Note: the PDK is modified. The flow below ran on IHP SG13G2 with a modified .lib file, in which the cells' delays, pin capacitances and power were randomly rescaled. The results are therefore not those of the original IHP SG13G2. The other PDK files (.lef, .gds, wire RC) are unchanged.

--- src/rtl/pe_cmd_issuer.sv ---
// pe_cmd_issuer: buffers host commands in a FIFO and issues them one at a time to the
// single-cycle PE core, returning each result (or a timeout error) as a host response.
// Optional feature macro PE_CMD_CHAIN_EN: a command may take op1 from the last good result.
module pe_cmd_issuer #(
  parameter int DEPTH   = 4,
  parameter int TIMEOUT = 4
) (
  input  logic        clk,
  input  logic        rst,
  input  logic        cmd_valid,
  output logic        cmd_ready,
  input  logic [31:0] cmd_opcode,
  input  logic [31:0] cmd_op1,
  input  logic [31:0] cmd_op2,
  input  logic [31:0] cmd_op3,
  input  logic        cmd_chain,
  output logic [31:0] pe_opcode,
  output logic [31:0] pe_op1,
  output logic [31:0] pe_op2,
  output logic [31:0] pe_op3,
  output logic        pe_valid,
  input  logic [31:0] pe_result,
  input  logic        pe_result_valid,
  output logic        rsp_valid,
  input  logic        rsp_ready,
  output logic [31:0] rsp_data,
  output logic        rsp_err,
  output logic        busy,
  output logic        stray_err
);

  localparam int AW = $clog2(DEPTH);
  localparam int CW = AW + 1;
  localparam int TW = $clog2(TIMEOUT + 1);
`ifdef PE_CMD_CHAIN_EN
  localparam int EW = 129;
`else
  localparam int EW = 128;
`endif

  typedef enum logic [1:0] {S_IDLE, S_ISSUE, S_WAIT, S_RESP} state_t;

  // Handshakes: a command transfers on a cycle with cmd_valid && cmd_ready; a response
  // transfers on a cycle with rsp_valid && rsp_ready, and rsp_* hold until then.
  state_t        r_state;
  logic [EW-1:0] r_mem [DEPTH];
  logic [AW-1:0] r_wr_ptr;
  logic [AW-1:0] r_rd_ptr;
  logic [CW-1:0] r_count;
  logic [TW-1:0] r_wait;

  logic          w_full;
  logic          w_empty;
  logic          w_push;
  logic          w_pop;
  logic [EW-1:0] w_wr_entry;
  logic [EW-1:0] w_head;
  logic [31:0]   w_iss_op1;

  assign w_full    = (r_count == CW'(DEPTH));
  assign w_empty   = (r_count == '0);
  assign w_push    = cmd_valid && !w_full;
  assign w_pop     = !w_empty && ((r_state == S_IDLE) || ((r_state == S_RESP) && rsp_ready));
  assign cmd_ready = !w_full;
  assign busy      = !w_empty || (r_state != S_IDLE);
  assign w_head    = r_mem[r_rd_ptr];

`ifdef PE_CMD_CHAIN_EN
  logic [31:0] r_chain;
  assign w_wr_entry = {cmd_chain, cmd_opcode, cmd_op1, cmd_op2, cmd_op3};
  assign w_iss_op1  = w_head[128] ? r_chain : w_head[95:64];
`else
  logic w_unused_chain;
  assign w_unused_chain = cmd_chain;
  assign w_wr_entry     = {cmd_opcode, cmd_op1, cmd_op2, cmd_op3};
  assign w_iss_op1      = w_head[95:64];
`endif

  always_ff @(posedge clk) begin
    if (w_push) r_mem[r_wr_ptr] <= w_wr_entry;
  end

  // A full FIFO never pushes, so a push and pop together leave the count unchanged.
  always_ff @(posedge clk or posedge rst) begin
    if (rst) begin
      r_wr_ptr <= '0;
      r_rd_ptr <= '0;
      r_count  <= '0;
    end else begin
      if (w_push) r_wr_ptr <= r_wr_ptr + AW'(1);
      if (w_pop)  r_rd_ptr <= r_rd_ptr + AW'(1);
      case ({w_push, w_pop})
        2'b10:   r_count <= r_count + CW'(1);
        2'b01:   r_count <= r_count - CW'(1);
        default: r_count <= r_count;
      endcase
    end
  end

  always_ff @(posedge clk or posedge rst) begin
    if (rst) begin
      r_state   <= S_IDLE;
      r_wait    <= '0;
      pe_opcode <= '0;
      pe_op1    <= '0;
      pe_op2    <= '0;
      pe_op3    <= '0;
      pe_valid  <= 1'b0;
      rsp_valid <= 1'b0;
      rsp_data  <= '0;
      rsp_err   <= 1'b0;
      stray_err <= 1'b0;
`ifdef PE_CMD_CHAIN_EN
      r_chain   <= '0;
`endif
    end else begin
      pe_valid <= 1'b0;
      if (pe_result_valid && (r_state != S_WAIT)) stray_err <= 1'b1;
      case (r_state)
        S_IDLE: begin
          if (!w_empty) begin
            pe_opcode <= w_head[127:96];
            pe_op1    <= w_iss_op1;
            pe_op2    <= w_head[63:32];
            pe_op3    <= w_head[31:0];
            pe_valid  <= 1'b1;
            r_state   <= S_ISSUE;
          end
        end
        S_ISSUE: begin
          r_wait  <= TW'(1);
          r_state <= S_WAIT;
        end
        S_WAIT: begin
          if (pe_result_valid) begin
            rsp_data  <= pe_result;
            rsp_err   <= 1'b0;
            rsp_valid <= 1'b1;
`ifdef PE_CMD_CHAIN_EN
            r_chain   <= pe_result;
`endif
            r_state   <= S_RESP;
          end else if (r_wait == TW'(TIMEOUT)) begin
            rsp_data  <= '0;
            rsp_err   <= 1'b1;
            rsp_valid <= 1'b1;
            r_state   <= S_RESP;
          end else begin
            r_wait <= r_wait + TW'(1);
          end
        end
        S_RESP: begin
          if (rsp_ready) begin
            rsp_valid <= 1'b0;
            if (!w_empty) begin
              pe_opcode <= w_head[127:96];
              pe_op1    <= w_iss_op1;
              pe_op2    <= w_head[63:32];
              pe_op3    <= w_head[31:0];
              pe_valid  <= 1'b1;
              r_state   <= S_ISSUE;
            end else begin
              r_state <= S_IDLE;
            end
          end
        end
        default: r_state <= S_IDLE;
      endcase
    end
  end

endmodule

--- config.mk ---
export PLATFORM = ihp-sg13g2
export DESIGN_NAME = pe_cmd_issuer
export DESIGN_NICKNAME = d
export VERILOG_FILES = /design/src/rtl/pe_cmd_issuer.sv
export SDC_FILE = /design/constraint.sdc
export NUM_CORES = 1
export LEC_CHECK = 0
export BUFFER_PORTS_ARGS = -buffer_cell sg13g2_buf_1
export CAP_MARGIN = 20
export CORE_MARGIN = 17
export CORE_UTILIZATION = 40
export DETAILED_ROUTE_END_ITERATION = 8
export LIB_FILES = /design/modified/sg13g2_stdcell_typ_1p20V_25C.lib
export PLACE_DENSITY = 0.62
export SLEW_MARGIN = 20
export SYNTH_ARGS = -nofsm -noshare
export SYNTH_HDL_FRONTEND = slang
export SYNTH_SLANG_ARGS = --single-unit
--- constraint.sdc ---
create_clock -name clk -period 4.2 [get_ports clk]
set_input_delay 0.21 -clock clk [delete_from_list [all_inputs] [get_ports clk]]
set_output_delay 0.21 -clock clk [all_outputs]
set_load 0.05 [all_outputs]
--- ihp-sg13g2_excerpts/config.mk ---
# From ihp-sg13g2/config.mk (excerpt)
# The design's config.mk overrides what is set with ?=.
export DONT_USE_CELLS += \
sg13g2_lgcp_1 \
sg13g2_sighold \
sg13g2_slgcp_1 \
sg13g2_dfrbp_2
export MIN_ROUTING_LAYER    ?= Metal2
export MAX_ROUTING_LAYER    ?= Metal5
--- ihp-sg13g2_excerpts/tech.lef ---
# From ihp-sg13g2/lef/sg13g2_tech.lef (excerpt)
LAYER Metal1
  TYPE ROUTING ;
  DIRECTION HORIZONTAL ;
  PITCH 0.42 ;
  WIDTH 0.16 ;
END Metal1
LAYER Metal2
  TYPE ROUTING ;
  DIRECTION VERTICAL ;
  PITCH 0.48 ;
  WIDTH 0.20 ;
END Metal2
LAYER Metal3
  TYPE ROUTING ;
  DIRECTION HORIZONTAL ;
  PITCH 0.42 ;
  WIDTH 0.20 ;
END Metal3
LAYER Metal4
  TYPE ROUTING ;
  DIRECTION VERTICAL ;
  PITCH 0.48 ;
  WIDTH 0.20 ;
END Metal4
LAYER Metal5
  TYPE ROUTING ;
  DIRECTION HORIZONTAL ;
  PITCH 0.42 ;
  WIDTH 0.20 ;
END Metal5
# From ihp-sg13g2/lef/sg13g2_stdcell.lef (excerpt)
SITE CoreSite
  CLASS CORE ;
  SIZE 0.48 BY 3.78 ;
END CoreSite
--- ihp-sg13g2_excerpts/setRC.tcl ---
# From ihp-sg13g2/setRC.tcl (excerpt)
# Resistance in kohm and capacitance in pF, per um of wire. Final timing uses extracted values instead.
set_layer_rc -layer Metal2 -resistance 2.53519E-03 -capacitance 1.69121E-04
set_layer_rc -layer Metal3 -resistance 1.54329E-03 -capacitance 1.82832E-04
set_layer_rc -layer Metal4 -resistance 6.31424E-04 -capacitance 1.66454E-04
set_layer_rc -layer Metal5 -resistance 6.84051E-04 -capacitance 8.57431E-05
set_wire_rc -signal -resistance 2.07259E-03 -capacitance 1.73072E-04
set_wire_rc -clock -resistance 2.48603E-03 -capacitance 1.44812E-04
--- ihp-sg13g2_excerpts/modified/cells.lib ---
/* modified .lib: these are not the original PDK's values */
/* An excerpt, not the whole library; the values are the modified ones that the flow read. It holds,
   for a selection of cell families, the type with the most instances after synthesis (run 1). It
   also covers part of the worst setup path after layout (run 1). Delay tables are given for some
   arcs of that path, cut to the rows and columns near its slews and loads. Of an arc's conditions,
   only those that set its delay on the path are kept. Further tables are examples, with their first
   few index points only. Everything else is left out. */
/* /design/modified/sg13g2_stdcell_typ_1p20V_25C.lib (modified) */
library (sg13g2_stdcell_typ_1p20V_25C) {
  delay_model : table_lookup;
  capacitive_load_unit (1,pf);
  leakage_power_unit : "1pW";
  time_unit : "1ns";
  voltage_unit : "1V";
  nom_voltage : 1.2;
  power_lut_template (POWER_7x7ds1) {
    variable_1 : input_transition_time;
    variable_2 : total_output_net_capacitance;
  }
  lu_table_template (TIMING_DELAY_7x7ds1) {
    variable_1 : input_net_transition;
    variable_2 : total_output_net_capacitance;
  }
  power_lut_template (passive_POWER_7x1ds1) {
    variable_1 : input_transition_time;
  }
  cell (sg13g2_a21o_1) {
    area : 12.7008;
    cell_leakage_power : 245.359;
    pin (X) {
      direction : "output";
      function : "((A1*A2)+B1)";
      max_capacitance : 0.3;
      timing () {
        related_pin : "A1";
        timing_sense : positive_unate;
        timing_type : combinational;
        cell_rise (TIMING_DELAY_7x7ds1) {
          index_1 ("0.0186, 0.0966");
          index_2 ("0.001, 0.0234, 0.039");
          values ( \
            "0.0686534, 0.128741, 0.166152", \
            "0.0991465, 0.15934, 0.196733" \
          );
        }
      }
    }
    pin (A1) {
      direction : "input";
      capacitance : 0.0025817;
    }
    pin (A2) {
      direction : "input";
      capacitance : 0.00266697;
    }
    pin (B1) {
      direction : "input";
      capacitance : 0.00250005;
    }
  }
  cell (sg13g2_and2_1) {
    area : 9.072;
    cell_leakage_power : 134.858;
    pin (X) {
      direction : "output";
      function : "(A*B)";
      max_capacitance : 0.3;
      timing () {
        related_pin : "A";
        timing_sense : positive_unate;
        timing_type : combinational;
        cell_rise (TIMING_DELAY_7x7ds1) {
          index_1 ("0.0186, 0.0966, 0.174");
          index_2 ("0.001, 0.0234");
          values ( \
            "0.053038, 0.108066", \
            "0.0787898, 0.134596", \
            "0.0956888, 0.152156" \
          );
        }
      }
    }
    pin (A) {
      direction : "input";
      capacitance : 0.00345788;
    }
    pin (B) {
      direction : "input";
      capacitance : 0.00344912;
    }
  }
  cell (sg13g2_buf_1) {
    area : 7.2576;
    pin (X) {
      direction : "output";
      function : "A";
      max_capacitance : 0.3;
      timing () {
        related_pin : "A";
        timing_sense : positive_unate;
        timing_type : combinational;
        cell_fall (TIMING_DELAY_7x7ds1) {
          index_1 ("0.174, 0.3294, 0.6408, 1.263");
          index_2 ("0.0648, 0.108, 0.18");
          values ( \
            "0.24587, 0.337983, 0.491409", \
            "0.275721, 0.367864, 0.521501", \
            "0.316598, 0.40842, 0.561663", \
            "0.371592, 0.463299, 0.616044" \
          );
        }
      }
    }
    pin (A) {
      direction : "input";
      capacitance : 0.00230866;
    }
  }
  cell (sg13g2_buf_8) {
    area : 23.5872;
    cell_leakage_power : 1253.77;
    pin (X) {
      direction : "output";
      function : "A";
      max_capacitance : 2.4;
      internal_power () {
        related_pin : "A";
        rise_power (POWER_7x7ds1) {
          index_1 ("0.0186, 0.0966");
          index_2 ("0.001, 0.1872");
          values ( \
            "0.0206674, 0.0230311", \
            "0.0202602, 0.0218958" \
          );
        }
      }
    }
    pin (A) {
      direction : "input";
      capacitance : 0.0087371;
    }
  }
  cell (sg13g2_dfrbpq_1) {
    area : 48.9888;
    cell_leakage_power : 520.726;
    pin (Q) {
      direction : "output";
      function : "IQ";
      max_capacitance : 0.3;
      timing () {
        related_pin : "CLK";
        timing_sense : non_unate;
        timing_type : rising_edge;
        cell_rise (TIMING_DELAY_7x7ds1) {
          index_1 ("0.0186, 0.0966");
          index_2 ("0.0234, 0.039");
          values ( \
            "0.175029, 0.209249", \
            "0.205165, 0.239476" \
          );
        }
      }
    }
    pin (CLK) {
      direction : "input";
      capacitance : 0.0034344;
      internal_power () {
        rise_power (passive_POWER_7x1ds1) {
          index_1 ("0.0186, 0.0966");
          values ( \
            "0.00817463, 0.00788877" \
          );
        }
      }
    }
    pin (D) {
      direction : "input";
      capacitance : 0.00176033;
    }
    pin (RESET_B) {
      direction : "input";
      capacitance : 0.00630746;
    }
    ff (IQ,IQN) {
      clear : "RESET_B'";
      clocked_on : "CLK";
      next_state : "D";
    }
  }
  cell (sg13g2_inv_1) {
    area : 5.4432;
    cell_leakage_power : 62.3732;
    pin (Y) {
      direction : "output";
      function : "!(A)";
      max_capacitance : 0.3;
      timing () {
        related_pin : "A";
        timing_sense : negative_unate;
        timing_type : combinational;
        cell_rise (TIMING_DELAY_7x7ds1) {
          index_1 ("0.0186, 0.0966, 0.174");
          index_2 ("0.001, 0.0234");
          values ( \
            "0.0213873, 0.0882928", \
            "0.0414267, 0.132474", \
            "0.0514377, 0.167471" \
          );
        }
      }
    }
    pin (A) {
      direction : "input";
      capacitance : 0.00275275;
    }
  }
  cell (sg13g2_mux2_1) {
    area : 18.144;
    cell_leakage_power : 253.729;
    pin (X) {
      direction : "output";
      function : "(!S*A0)+(S*A1)";
      max_capacitance : 0.3;
      timing () {
        related_pin : "S";
        timing_sense : negative_unate;
        timing_type : combinational;
        when : "(A0 * !A1)";
        cell_rise (TIMING_DELAY_7x7ds1) {
          index_1 ("0.174, 0.3294, 0.6408");
          index_2 ("0.001, 0.0234, 0.039");
          values ( \
            "0.0983523, 0.138558, 0.163856", \
            "0.115401, 0.155644, 0.180979", \
            "0.138977, 0.179358, 0.204696" \
          );
        }
      }
      internal_power () {
        related_pin : "S";
        rise_power (POWER_7x7ds1) {
          index_1 ("0.0186, 0.0966, 0.174");
          index_2 ("0.001, 0.0234");
          values ( \
            "0.00771525, 0.00803876", \
            "0.00763762, 0.00794472", \
            "0.0076111, 0.00785802" \
          );
        }
      }
    }
    pin (A0) {
      direction : "input";
      capacitance : 0.00286397;
    }
    pin (A1) {
      direction : "input";
      capacitance : 0.00297115;
    }
    pin (S) {
      direction : "input";
      capacitance : 0.00520182;
    }
  }
  cell (sg13g2_nand2_1) {
    area : 7.2576;
    cell_leakage_power : 142.18;
    pin (Y) {
      direction : "output";
      function : "!(A*B)";
      max_capacitance : 0.3;
    }
    pin (A) {
      direction : "input";
      capacitance : 0.00297251;
    }
    pin (B) {
      direction : "input";
      capacitance : 0.00306746;
    }
  }
  cell (sg13g2_nand4_1) {
    area : 10.8864;
    pin (Y) {
      direction : "output";
      function : "!(A*B*C*D)";
      max_capacitance : 0.3;
      timing () {
        related_pin : "D";
        timing_sense : negative_unate;
        timing_type : combinational;
        cell_fall (TIMING_DELAY_7x7ds1) {
          index_1 ("0.0186, 0.0966, 0.174");
          index_2 ("0.0648, 0.108, 0.18");
          values ( \
            "0.556248, 0.878055, 1.41417", \
            "0.585007, 0.906668, 1.44314", \
            "0.607767, 0.929867, 1.4662" \
          );
        }
      }
    }
    pin (A) {
      direction : "input";
      capacitance : 0.00295716;
    }
    pin (B) {
      direction : "input";
      capacitance : 0.00310065;
    }
    pin (C) {
      direction : "input";
      capacitance : 0.00311994;
    }
    pin (D) {
      direction : "input";
      capacitance : 0.00308932;
    }
  }
  cell (sg13g2_nor2_2) {
    area : 10.8864;
    pin (Y) {
      direction : "output";
      function : "!(A+B)";
      max_capacitance : 0.3;
      timing () {
        related_pin : "B";
        timing_sense : negative_unate;
        timing_type : combinational;
        cell_fall (TIMING_DELAY_7x7ds1) {
          index_1 ("0.0966, 0.174, 0.3294");
          index_2 ("0.001, 0.0234");
          values ( \
            "0.0293613, 0.0661578", \
            "0.0369222, 0.0857766", \
            "0.0460393, 0.114269" \
          );
        }
      }
    }
    pin (A) {
      direction : "input";
      capacitance : 0.00626759;
    }
    pin (B) {
      direction : "input";
      capacitance : 0.00605267;
    }
  }
  cell (sg13g2_nor2b_1) {
    area : 9.072;
    cell_leakage_power : 161.52;
    pin (Y) {
      direction : "output";
      function : "!(A+!B_N)";
      max_capacitance : 0.3;
    }
    pin (A) {
      direction : "input";
      capacitance : 0.00315736;
    }
    pin (B_N) {
      direction : "input";
      capacitance : 0.0024472;
    }
  }
  cell (sg13g2_o21ai_1) {
    area : 9.072;
    cell_leakage_power : 226.686;
    pin (Y) {
      direction : "output";
      function : "!((A1+A2)*B1)";
      max_capacitance : 0.3;
      timing () {
        related_pin : "A1";
        timing_sense : negative_unate;
        timing_type : combinational;
        cell_rise (TIMING_DELAY_7x7ds1) {
          index_1 ("0.0186, 0.0966, 0.174");
          index_2 ("0.001, 0.0234");
          values ( \
            "0.0461206, 0.154303", \
            "0.0657903, 0.176662", \
            "0.07858, 0.195798" \
          );
        }
      }
    }
    pin (A1) {
      direction : "input";
      capacitance : 0.00340527;
    }
    pin (A2) {
      direction : "input";
      capacitance : 0.00337401;
    }
    pin (B1) {
      direction : "input";
      capacitance : 0.00324173;
    }
  }
  cell (sg13g2_or3_1) {
    area : 12.7008;
    cell_leakage_power : 130.458;
    pin (X) {
      direction : "output";
      function : "(A+B+C)";
      max_capacitance : 0.3;
      timing () {
        related_pin : "A";
        timing_sense : positive_unate;
        timing_type : combinational;
        cell_rise (TIMING_DELAY_7x7ds1) {
          index_1 ("0.0186, 0.0966");
          index_2 ("0.001, 0.0234");
          values ( \
            "0.0664931, 0.136163", \
            "0.108605, 0.178681" \
          );
        }
      }
    }
    pin (A) {
      direction : "input";
      capacitance : 0.00246452;
    }
    pin (B) {
      direction : "input";
      capacitance : 0.00240125;
    }
    pin (C) {
      direction : "input";
      capacitance : 0.00228293;
    }
  }
  cell (sg13g2_tiehi) {
    area : 7.2576;
    cell_leakage_power : 105.1;
    pin (L_HI) {
      direction : "output";
      function : "1";
    }
  }
  cell (sg13g2_xnor2_1) {
    area : 14.5152;
    cell_leakage_power : 354.476;
    pin (Y) {
      direction : "output";
      function : "!(A^B)";
      max_capacitance : 0.3;
      timing () {
        related_pin : "A";
        timing_sense : non_unate;
        timing_type : combinational;
        cell_rise (TIMING_DELAY_7x7ds1) {
          index_1 ("0.0186, 0.0966, 0.174");
          index_2 ("0.001, 0.0234");
          values ( \
            "0.0391652, 0.134219", \
            "0.0589952, 0.15738", \
            "0.071314, 0.177384" \
          );
        }
      }
    }
    pin (A) {
      direction : "input";
      capacitance : 0.00624019;
    }
    pin (B) {
      direction : "input";
      capacitance : 0.00564802;
    }
  }
}
# results with the modified .lib
# Cells and area after synthesis (run 1), for the excerpt's cell types
# lib_cell n total_area_um2
set synth_cell_usage {}
lappend synth_cell_usage {dfrbpq_1 688 33704.3}
lappend synth_cell_usage {mux2_1 643 11666.6}
lappend synth_cell_usage {buf_8 60 1415.2}
lappend synth_cell_usage {and2_1 34 308.4}
lappend synth_cell_usage {a21o_1 33 419.1}
lappend synth_cell_usage {buf_1 30 217.7}
lappend synth_cell_usage {nand2_1 10 72.6}
lappend synth_cell_usage {inv_1 7 38.1}
lappend synth_cell_usage {nor2b_1 6 54.4}
lappend synth_cell_usage {o21ai_1 5 45.4}
lappend synth_cell_usage {xnor2_1 3 43.5}
lappend synth_cell_usage {or3_1 1 12.7}
lappend synth_cell_usage {nand4_1 1 10.9}
lappend synth_cell_usage {nor2_2 1 10.9}
lappend synth_cell_usage {tiehi 1 7.3}
lappend synth_cell_usage {{other types (16)} 196 5813.3}
lappend synth_cell_usage {total 1719 53840.5}

# Worst setup path after layout (run 1), arc by arc
# Loads are pin plus wire capacitance. Wire resistance can move a delay away from a plain table lookup.
dict set report layout_launch {
  kind {register to register}
  launch_clk_at_ns 0.3162
}
# lib_cell arc edge_in_out input_wire_delay_ns input_slew_ns output_load_pF cell_delay_ns
set layout_arcs {}
lappend layout_arcs {dfrbpq_1 {CLK to Q} {rise to rise} 0.0000 0.0249 0.0388 0.2110}
lappend layout_arcs {nor2_2 {B to Y} {rise to fall} 0.0004 0.1284 0.0134 0.0554}
lappend layout_arcs {nand2_1 {B to Y} {fall to rise} 0.0001 0.0370 0.0165 0.0754}
lappend layout_arcs {nand4_1 {D to Y} {rise to fall} 0.0001 0.0825 0.0697 0.6151}
lappend layout_arcs {buf_1 {A to X} {fall to fall} 0.0009 0.7273 0.0872 0.3701}
lappend layout_arcs {buf_1 {A to X} {fall to fall} 0.0038 0.2641 0.0665 0.2651}
lappend layout_arcs {buf_1 {A to X} {fall to fall} 0.0029 0.2022 0.0652 0.2512}
lappend layout_arcs {mux2_1 {S to X} {fall to rise} 0.0018 0.1978 0.0042 0.1067}
dict set report layout_path_end {
  arrival_time_ns 2.2764
  required_time_ns 4.4552
  path_slack_ns 2.1788
}

# results with the modified .lib
==> results.py, run 1 <==
metrics = {
    "route": {
        "drc": 0,
        "ant_nets": 0,
        "via_count": 16600,
        "wl_metal2_um": 52200,
        "wl_metal3_um": 44700,
        "first_pass_iters": 4,
        "drt_iter0_markers": 553,
        "drt_wl_total_um": 97400,
        "vias_per_cell": 5.74,
        "post_drt_wl_per_cell_um": 33.7,
        "route.metal4.wl_um": 476,
    },
    "sta": {
        "hold_ws_ps": 126,
        "rsz0062_at_grt": "false",
        "worst_slack_ps": 2180,
        "finalSetupViolCount": 0,
        "fin_crit_sh": 0.481,
        "layout_min_cycle_time_ps": 2020,
        "finalSetupTns_ps": 0,
        "drv_slew": 0,
        "finalHoldViolCount": 0,
        "finClkSkew_ps": 54.4,
        "worst_pin_slew_ps": 727,
        "max_slew_margin": 0.710,
        "drv_fanout": 1,
        "fmax_ghz": 0.495,
    },
    "final_layout": {
        "fill_cells": 6824,
        "seq_area_um2": 33700,
        "final_common_cell": "dfrbpq_1",
        "drive_gt1_frac": 0.0418,
        "fin_util": 0.503,
        "antennaDiodeCount": 0,
        "syn_to_final_growth_pct": 24.1,
        "multiInputGateArea_um2": 17900,
        "final_cell_mix": "dfrbpq_1, mux2_1, tiehi, buf_1, dlygate4sd3_1",
        "nNetsFinal": 3052,
    },
    "global_routing": {
        "antenna_found_initial": 1,
        "first_global_vias": 19200,
        "metal3_usage": 0.131,
        "grt_use_total": 0.0782,
        "grt.overflow.total": 0,
        "top_usage_layer": "Metal2",
        "grt_pass1_wl_um": 147000,
        "metal4_usage": 0.000286,
        "use_metal2": 0.186,
        "grt_max_degree": 17,
    },
    "floorplanning": {
        "core-area_um2": 133000,
        "dieArea_um2": 161000,
        "initial_core_util": 0.405,
        "die_w_um": 401,
        "chipHeight_um": 401,
        "rows": 96,
        "num_tap_cells": 0,
        "io-pin-count": 332,
    },
    "clocking": {
        "clkTransAtPathRegs_ps": 20,
        "cts_setup_buffers": 0,
        "cts.sinks": 688,
        "ctsHtreeMaxLevel": 4,
        "cts_root_buffer": "buf_16",
        "cts_tree": "built",
        "clock_latency_ps": 370,
        "clk_path_buf_depth": 3,
        "cts_buffers": 103,
        "cts_resized": 0,
    },
    "setup_path": {
        "cp_data_arrival_time_ps": 2280,
        "required_ps": 4460,
        "crit_path_start_kind": "flip-flop",
        "path_class": "flip-flop to flip-flop",
        "endpoint_kind": "flip-flop",
        "crit_fanout": 8,
    },
    "status": {
        "violations": "fanout limit",
        "status": "complete, but fails checks",
    },
    "synthesis": {
        "synth_area_um2": 53800,
        "synthCells": 1719,
        "seq_area_frac_synth": 0.626,
        "ys_ff_latch": 688,
        "synth.avg_cell_area_um2": 31.3,
        "synth.distinct_cells": 31,
        "ys_warn_count": 1,
    },
    "placement": {
        "numPortBuffers": 330,
        "place.gp.congestion": 0.512,
        "dp_slack_ps": 2040,
        "dp_hpwl_um": 72900,
    },
    "pwr": {
        "powerDensity_nw_per_um2": 342,
        "ir_drop_mv": 4.61,
        "leakage_nw": 8030,
    },
    "worst_hold_path": {
        "hp-class": "input port to flip-flop",
    },
    "run": {
        "cap_violations": 0,
    },
}
worst paths after layout:
path                                 endpoint  cells past startpoint       start  slack [ps]
worst max-delay path            r_mem[2][112]                      7  r_count[1]        2180
worst min-delay path                rsp_valid                      4   rsp_ready         130
worst max register to register  r_mem[2][112]                      7  r_count[1]        2180
worst min register to register     pe_op3[15]                      1  pe_op3[15]         220
max in group asynchronous        rsp_data[14]                      6         rst        2800
min in group asynchronous          pe_op3[26]                      2         rst         410
state kept, by name, summed over array words and instances, names as in the netlist, 2 cells and up:
register and cells:
r_mem 512, rsp_data 32, pe_op1 32, r_wr_ptr 2, r_rd_ptr 2, pe_opcode 32, r_state 2, r_wait 3
r_count 3, pe_op2 32, pe_op3 32
cells by family (layout without fill, tap and decap cells):
family	after synthesis	after routing	share of synthesized area
xor+xnor	5	5	0.00135
mux	771	771	0.307
buf+inv	133	797	0.0422
flops	688	688	0.626
simple gates	71	71	0.0121
other cells	1	512	0.000135
compound gates	50	50	0.0110
worst max-delay path, stage by stage, from the launching register on:
cell and delay, ps:
dfrbpq_1 210, nor2_2 60, nand2_1 80, nand4_1 620, buf_1 370, buf_1 270
buf_1 250, mux2_1 110
routing by layer:
metal   up-vias  part of all wire
Metal1     8861                 -
Metal2     7671              0.54
Metal5        -           0.00022
Metal4        2            0.0049
Metal3       82              0.46
area by class of cell:
| type | count | share of cell area |
|---|---|---|
| inverter | 7 | 0.000570 |
| tie | 512 | 0.0556 |
| multi-input combinational | 897 | 0.267 |
| timing repair buffer | 677 | 0.0955 |
| sequential | 688 | 0.504 |
| clock buffer | 113 | 0.0767 |
what timing repair did:
action / in CTS / in global routing
endpoints found under the setup margin: 0 / 0
endpoints found under the hold margin: 465 / 31
hold buffers: 152 / 9
per-stage QoR:
| step | cell area [um^2] | power (mW) | cells |
|---|---|---|---|
| floorplan | 57500 | 16.9 | 2230 |
| global route | 66800 | 24.0 | 2894 |
| detailed placement | 59100 | 18.6 | 2620 |
| global placement | 59100 | 18.4 | 2620 |
| finish | 66800 | 22.9 | 2894 |
| CTS | 66700 | 23.1 | 2885 |
report_power, final:
group          switching [mW]  internal [mW]  total (mW)
clock network            2.14           2.19        4.34
logic                    3.84           3.56        7.39
registers                1.15           9.98        11.1
cell usage after synthesis:
| library cell | instances | area share |
|---|---|---|
| buf_16 | 5 | 0.0042 |
| mux2_1 | 643 | 0.22 |
| and2_1 | 34 | 0.0057 |
| a21o_1 | 33 | 0.0078 |
| nand2_1 | 10 | 0.0013 |
| or3_1 | 1 | 0.00024 |
| buf_1 | 30 | 0.0040 |
| nor2b_2 | 1 | 0.00024 |
| xor2_1 | 2 | 0.00054 |
| or2_1 | 1 | 0.00017 |
| a22oi_1 | 1 | 0.00020 |
| nand2b_1 | 3 | 0.00051 |
| dfrbpq_1 | 688 | 0.63 |
| tiehi | 1 | 0.00013 |
| nor2_2 | 1 | 0.00020 |
| o21ai_1 | 5 | 0.00084 |
| mux4_1 | 128 | 0.091 |
| inv_1 | 7 | 0.00071 |
| nor2b_1 | 6 | 0.0010 |
| buf_4 | 17 | 0.0046 |
| a21oi_1 | 8 | 0.0013 |
| buf_2 | 14 | 0.0024 |
| and3_1 | 2 | 0.00047 |
| nor2_1 | 3 | 0.00040 |
| nand3b_1 | 1 | 0.00024 |
| xnor2_1 | 3 | 0.00081 |
| nand3_1 | 6 | 0.0010 |
| buf_8 | 60 | 0.026 |
| nand4_1 | 1 | 0.00020 |
| nor3_2 | 1 | 0.00030 |
| a221oi_1 | 3 | 0.00081 |
(Power assumes the default switching activity.)
==> inputs of run 2 (changes only) <==
--- a/config.mk
+++ b/config.mk
@@ -11,7 +11,7 @@
 export CORE_UTILIZATION = 40
 export DETAILED_ROUTE_END_ITERATION = 8
 export LIB_FILES = /design/modified/sg13g2_stdcell_typ_1p20V_25C.lib
-export PLACE_DENSITY = 0.62
+export PLACE_DENSITY = 0.6
 export SLEW_MARGIN = 20
 export SYNTH_ARGS = -nofsm -noshare
 export SYNTH_HDL_FRONTEND = slang
==> constraint.sdc (replaced) <==
create_clock -name clk -period 2.1 [get_ports clk]
set_input_delay 0.105 -clock clk [delete_from_list [all_inputs] [get_ports clk]]
set_output_delay 0.105 -clock clk [all_outputs]
set_load 0.05 [all_outputs]
# results with the modified .lib
==> results.py, run 2 (synthesis results as in run 1) <==
metrics = {
    "status": {
        "status": "complete, but fails checks",
        "violations": "fanout limit",
    },
    "floorplanning": {
        "initial_core_util": 0.405,
        "core-area_um2": 133000,
        "io-pin-count": 332,
        "rows": 96,
        "dieArea_um2": 161000,
        "die_w_um": 401,
        "chipHeight_um": 401,
        "num_tap_cells": 0,
    },
    "final_layout": {
        "syn_to_final_growth_pct": 25.1,
        "drive_gt1_frac": 0.0608,
        "nNetsFinal": 3087,
        "final_common_cell": "dfrbpq_1",
        "final_cell_mix": "dfrbpq_1, mux2_1, tiehi, buf_1, dlygate4sd3_1",
        "antennaDiodeCount": 0,
        "largest_reg_flops": 512,
        "fin_util": 0.507,
        "final_area_um2": 67400,
        "regMostFlops": "r_mem",
    },
    "run": {
        "cap_violations": 0,
    },
    "setup_path": {
        "crit_path_start_kind": "flip-flop",
        "crit_fanout": 8,
        "endpoint_kind": "flip-flop",
        "required_ps": 2340,
        "path_class": "flip-flop to flip-flop",
        "slowest_stage": "nand4_1",
        "path_buf_inv": 3,
        "cp_data_arrival_time_ps": 1910,
        "path_cells": "nor2_2, nand2_1, nand4_1, buf_8, buf_4, buf_1, mux2_1",
        "max_stage_delay_ps": 610,
        "crit_family": "simple AND/OR/NAND/NOR gates",
    },
    "clocking": {
        "clock_latency_ps": 330,
        "cts_tree": "built",
        "cts_buffers": 103,
        "ctsHtreeMaxLevel": 4,
        "clkTransAtPathRegs_ps": 30,
        "cts_setup_buffers": 0,
        "cts.sinks": 688,
        "clk_path_buf_depth": 3,
        "cts_root_buffer": "buf_16",
    },
    "route": {
        "drc": 0,
        "drt_iter0_markers": 511,
        "via_count": 16600,
        "post_drt_wl_per_cell_um": 33.1,
        "vias_per_cell": 5.68,
        "first_pass_iters": 4,
        "ant_nets": 0,
        "drt_wl_total_um": 96800,
    },
    "placement": {
        "place_area_um2": 59600,
        "dp_hpwl_um": 73100,
        "numPortBuffers": 330,
        "place.gp.congestion": 0.517,
    },
    "worst_hold_path": {
        "hp-class": "input port to asynchronous set/reset pin",
    },
    "global_routing": {
        "antenna_found_initial": 2,
        "grt_max_degree": 17,
        "use_metal2": 0.181,
        "grt_use_total": 0.0778,
        "grt.overflow.total": 0,
        "metal3_usage": 0.134,
        "grt_pass1_wl_um": 147000,
        "first_global_vias": 19200,
        "top_usage_layer": "Metal2",
        "metal4_usage": 0,
    },
    "sta": {
        "layout_min_cycle_time_ps": 1680,
        "worst_pin_slew_ps": 733,
        "fmax_ghz": 0.597,
        "fin_crit_sh": 0.798,
        "drv_fanout": 1,
        "finClkSkew_ps": 12.3,
        "drv_slew": 0,
        "max_slew_margin": 0.708,
        "finalSetupViolCount": 0,
        "rsz0062_at_grt": "false",
        "finalHoldViolCount": 0,
        "finalSetupTns_ps": 0,
    },
    "pwr": {
        "power.total_mw": 45.8,
        "leakage_nw": 7990,
        "ir_drop_mv": 5.91,
        "powerDensity_nw_per_um2": 680,
    },
}
==> run 2: cell types whose count changed in the layout (fill, tap and decap cells not counted) <==
cell | previous run | this run
buf_8 | 0 | 7
buf_4 | 0 | 9
buf_2 | 5 | 45
buf_1 | 511 | 488
inv_1 | 7 | 6
inv_4 | 0 | 1
dlygate4sd3_1 | 161 | 163
==> run 2: path summary, 6_finish.rpt <==
path	startpoint	to	slack, ps	cells after the start
hold / removal	rst	pe_op3[4]	180	3
hold reg to reg	pe_op3[20]	pe_op3[20]	220	1
setup / recovery	r_count[1]	r_mem[2][122]	420	7
max in group asynchronous	rst	r_wr_ptr[1]	1360	5
setup reg to reg	r_count[1]	r_mem[2][122]	420	7
min in group clk	pe_op3[20]	pe_op3[20]	220	1
==> run 2: worst reg2reg max path, stage delays in order, from the launching register on <==
cell	delay, ps
dfrbpq_1	210
nor2_2	50
nand2_1	60
nand4_1	610
buf_8	230
buf_4	100
buf_1	200
mux2_1	110
==> run 2: timing repair <==
item / in CTS / in global routing
hold endpoints to repair: 553 / 0
resized for setup: 0 / 0
setup endpoints to repair: 0 / 0
hold buffers: 163 / 0
==> run 2: report_power, final <==
part           switching, mW  internal, mW  total (mW)
Combinational           7.74          7.21        15.0
Clock                   4.25          4.38        8.63
Sequential              2.25          20.0        22.2
==> run 2: cell type report <==
type / instances / area [um^2]
Clock buffer: 113 / 5130
Timing Repair Buffer: 712 / 6910
Multi-Input combinational cell: 897 / 17900
Tie cell: 512 / 3720
Fill cell: 6812 / 65500
Inverter: 7 / 43.5
Sequential cell: 688 / 33700
==> run 2: layer usage <==
metal	wire length, um	vias up
Metal5	14	-
Metal4	273	2
Metal2	51100	7615
Metal3	45400	80
Metal1	-	8929
==> run 2: metrics by stage <==
step                hold slack [ps]  setup slack, ps  cells
finish                          181              425   2929
global route                    148              235   2929
CTS                             125              343   2929
detailed placement              217              397   2653
global placement                217              353   2653
floorplan                       188              872   2230
==> inputs of run 3 (changes only) <==
--- a/config.mk
+++ b/config.mk
@@ -11,7 +11,7 @@
 export CORE_UTILIZATION = 40
 export DETAILED_ROUTE_END_ITERATION = 8
 export LIB_FILES = /design/modified/sg13g2_stdcell_typ_1p20V_25C.lib
-export PLACE_DENSITY = 0.6
+export PLACE_DENSITY = 0.62
 export SLEW_MARGIN = 20
 export SYNTH_ARGS = -nofsm -noshare
 export SYNTH_HDL_FRONTEND = slang
==> constraint.sdc (replaced) <==
create_clock -name clk -period 1.4 [get_ports clk]
set_input_delay 0.07 -clock clk [delete_from_list [all_inputs] [get_ports clk]]
set_output_delay 0.07 -clock clk [all_outputs]
set_load 0.05 [all_outputs]
# results with the modified .lib
==> results.py, run 3 (synthesis results as in run 1) <==
metrics = {
    "route": {
        "drc": 0,
        "drt_iter0_markers": 573,
        "first_pass_iters": 4,
        "via_count": 16700,
        "drt_wl_total_um": 99200,
        "vias_per_cell": 5.67,
        "post_drt_wl_per_cell_um": 33.6,
        "ant_nets": 0,
    },
    "placement": {
        "dp_hpwl_um": 74500,
        "place.gp.congestion": 0.510,
        "dp_slack_ps": 133,
        "numPortBuffers": 330,
        "place_inst": 2671,
    },
    "setup_path": {
        "path_class": "flip-flop to flip-flop",
        "crit_path_start_kind": "flip-flop",
        "crit_fanout": 8,
        "crit_family": "buffers and inverters",
        "endpoint_kind": "flip-flop",
        "required_ps": 1650,
        "slowest_stage": "nand3_1",
        "cp_data_arrival_time_ps": 1490,
        "path_buf_inv": 2,
        "max_stage_delay_ps": 230,
        "path_cells": "nand3_1, a21oi_1, buf_4, buf_1, mux2_1",
    },
    "pwr": {
        "power_frac_comb": 0.329,
        "p_int_mw": 47.5,
        "power.share.sequential": 0.483,
        "power.total_mw": 69.1,
        "p_switching_mw": 21.6,
        "leakage_nw": 7950,
        "swShare": 0.313,
        "ir_drop_mv": 14.2,
        "powerDensity_nw_per_um2": 1020,
        "clkPwrFrac": 0.189,
    },
    "sta": {
        "drv_slew": 0,
        "fin_crit_sh": 0.880,
        "max_slew_margin": 0.871,
        "worst_pin_slew_ps": 324,
        "drv_fanout": 1,
        "rsz0062_at_grt": "false",
        "worst_slack_ps": 168,
        "finClkSkew_ps": 24.4,
        "finalSetupTns_ps": 0,
        "finalSetupViolCount": 0,
        "finalHoldViolCount": 0,
        "layout_min_cycle_time_ps": 1230,
        "fmax_ghz": 0.812,
    },
    "final_layout": {
        "largest_reg_flops": 512,
        "drive_gt1_frac": 0.0747,
        "antennaDiodeCount": 0,
        "syn_to_final_growth_pct": 25.9,
        "layout.cells.non_filler": 2947,
        "final_cell_mix": "dfrbpq_1, mux2_1, tiehi, buf_1, dlygate4sd3_1",
        "fill_cells": 6835,
        "fin_util": 0.510,
        "final_common_cell": "dfrbpq_1",
        "regMostFlops": "r_mem",
        "nNetsFinal": 3105,
    },
    "global_routing": {
        "antenna_found_initial": 0,
        "grt.overflow.total": 0,
        "grt_pass1_wl_um": 150000,
        "grt_use_total": 0.0795,
        "use_metal2": 0.186,
        "metal4_usage": 0,
        "metal3_usage": 0.136,
        "top_usage_layer": "Metal2",
        "grt_max_degree": 17,
        "first_global_vias": 19300,
    },
    "floorplanning": {
        "chipHeight_um": 401,
        "core-area_um2": 133000,
        "dieArea_um2": 161000,
        "die_w_um": 401,
        "io-pin-count": 332,
        "num_tap_cells": 0,
        "initial_core_util": 0.405,
        "rows": 96,
    },
    "clocking": {
        "clkTransAtPathRegs_ps": 20,
        "cts_setup_buffers": 0,
        "clk_path_buf_depth": 3,
        "cts.sinks": 688,
        "cts_buffers": 103,
        "clock_latency_ps": 340,
        "ctsHtreeMaxLevel": 4,
        "cts_tree": "built",
        "cts_root_buffer": "buf_16",
    },
    "run": {
        "cap_violations": 0,
    },
    "status": {
        "violations": "fanout limit",
        "status": "complete, but fails checks",
    },
    "worst_hold_path": {
        "hp-class": "input port to asynchronous set/reset pin",
    },
}
==> run 3: repair_timing <==
action | CTS | global route
hold buffers | 163 | 0
endpoints found under the hold margin | 553 | 0
gates resized for setup | 0 | 0
==> run 3: power by group through the flow <==
stage	Combinational (mW)	Clock (mW)	Sequential [mW]
3_5_place_dp	22.8	0	33.6
3_3_place_gp	22.5	0	33.2
6_report	22.7	13.0	33.4
2_1_floorplan	14.8	0	36.0
4_1_cts	23.1	13.2	33.5
5_1_grt	24.6	13.9	34.2
==> run 3: worst paths after layout <==
check                      startpoint            end  slack (ps)  depth (start not counted)
max                        r_state[0]  pe_opcode[13]         170                          5
min                               rst    rsp_data[6]         130                          3
max reg2reg                r_state[0]  pe_opcode[13]         170                          5
min reg2reg                 pe_op1[4]      pe_op1[4]         220                          1
max in group asynchronous         rst      pe_op2[5]         910                          4
min in group clk            pe_op1[4]      pe_op1[4]         220                          1
==> run 3: worst register-to-register path, stage by stage (launching register included) <==
cell	delay, ps
dfrbpq_1	200
nand3_1	230
a21oi_1	180
buf_4	180
buf_1	240
mux2_1	130
==> run 3: cell type report <==
| class | instances | area, um^2 | area share |
|---|---|---|---|
| inverters | 7 | 43.5 | 0.000643 |
| tie cells | 512 | 3720 | 0.0548 |
| multi-input cells | 897 | 17900 | 0.264 |
| clock buffers | 113 | 5130 | 0.0756 |
| flip-flops and latches | 688 | 33700 | 0.497 |
| repair buffers | 730 | 7320 | 0.108 |
==> run 3: through the flow <==
stage | hold slack (ps) | instance area, um^2
after detailed placement | 217 | 60000
final | 126 | 67800
after global placement | 216 | 60000
after floorplan | 153 | 57600
after CTS | 101 | 67800
after global routing | 2.07 | 67800
==> run 3: routing by layer <==
layer	routed length, um	share of wire	vias to the layer above
Metal5	0	0	-
Metal4	422	0.0043	0
Metal3	46200	0.47	55
Metal2	52500	0.53	7655
Metal1	-	-	8989
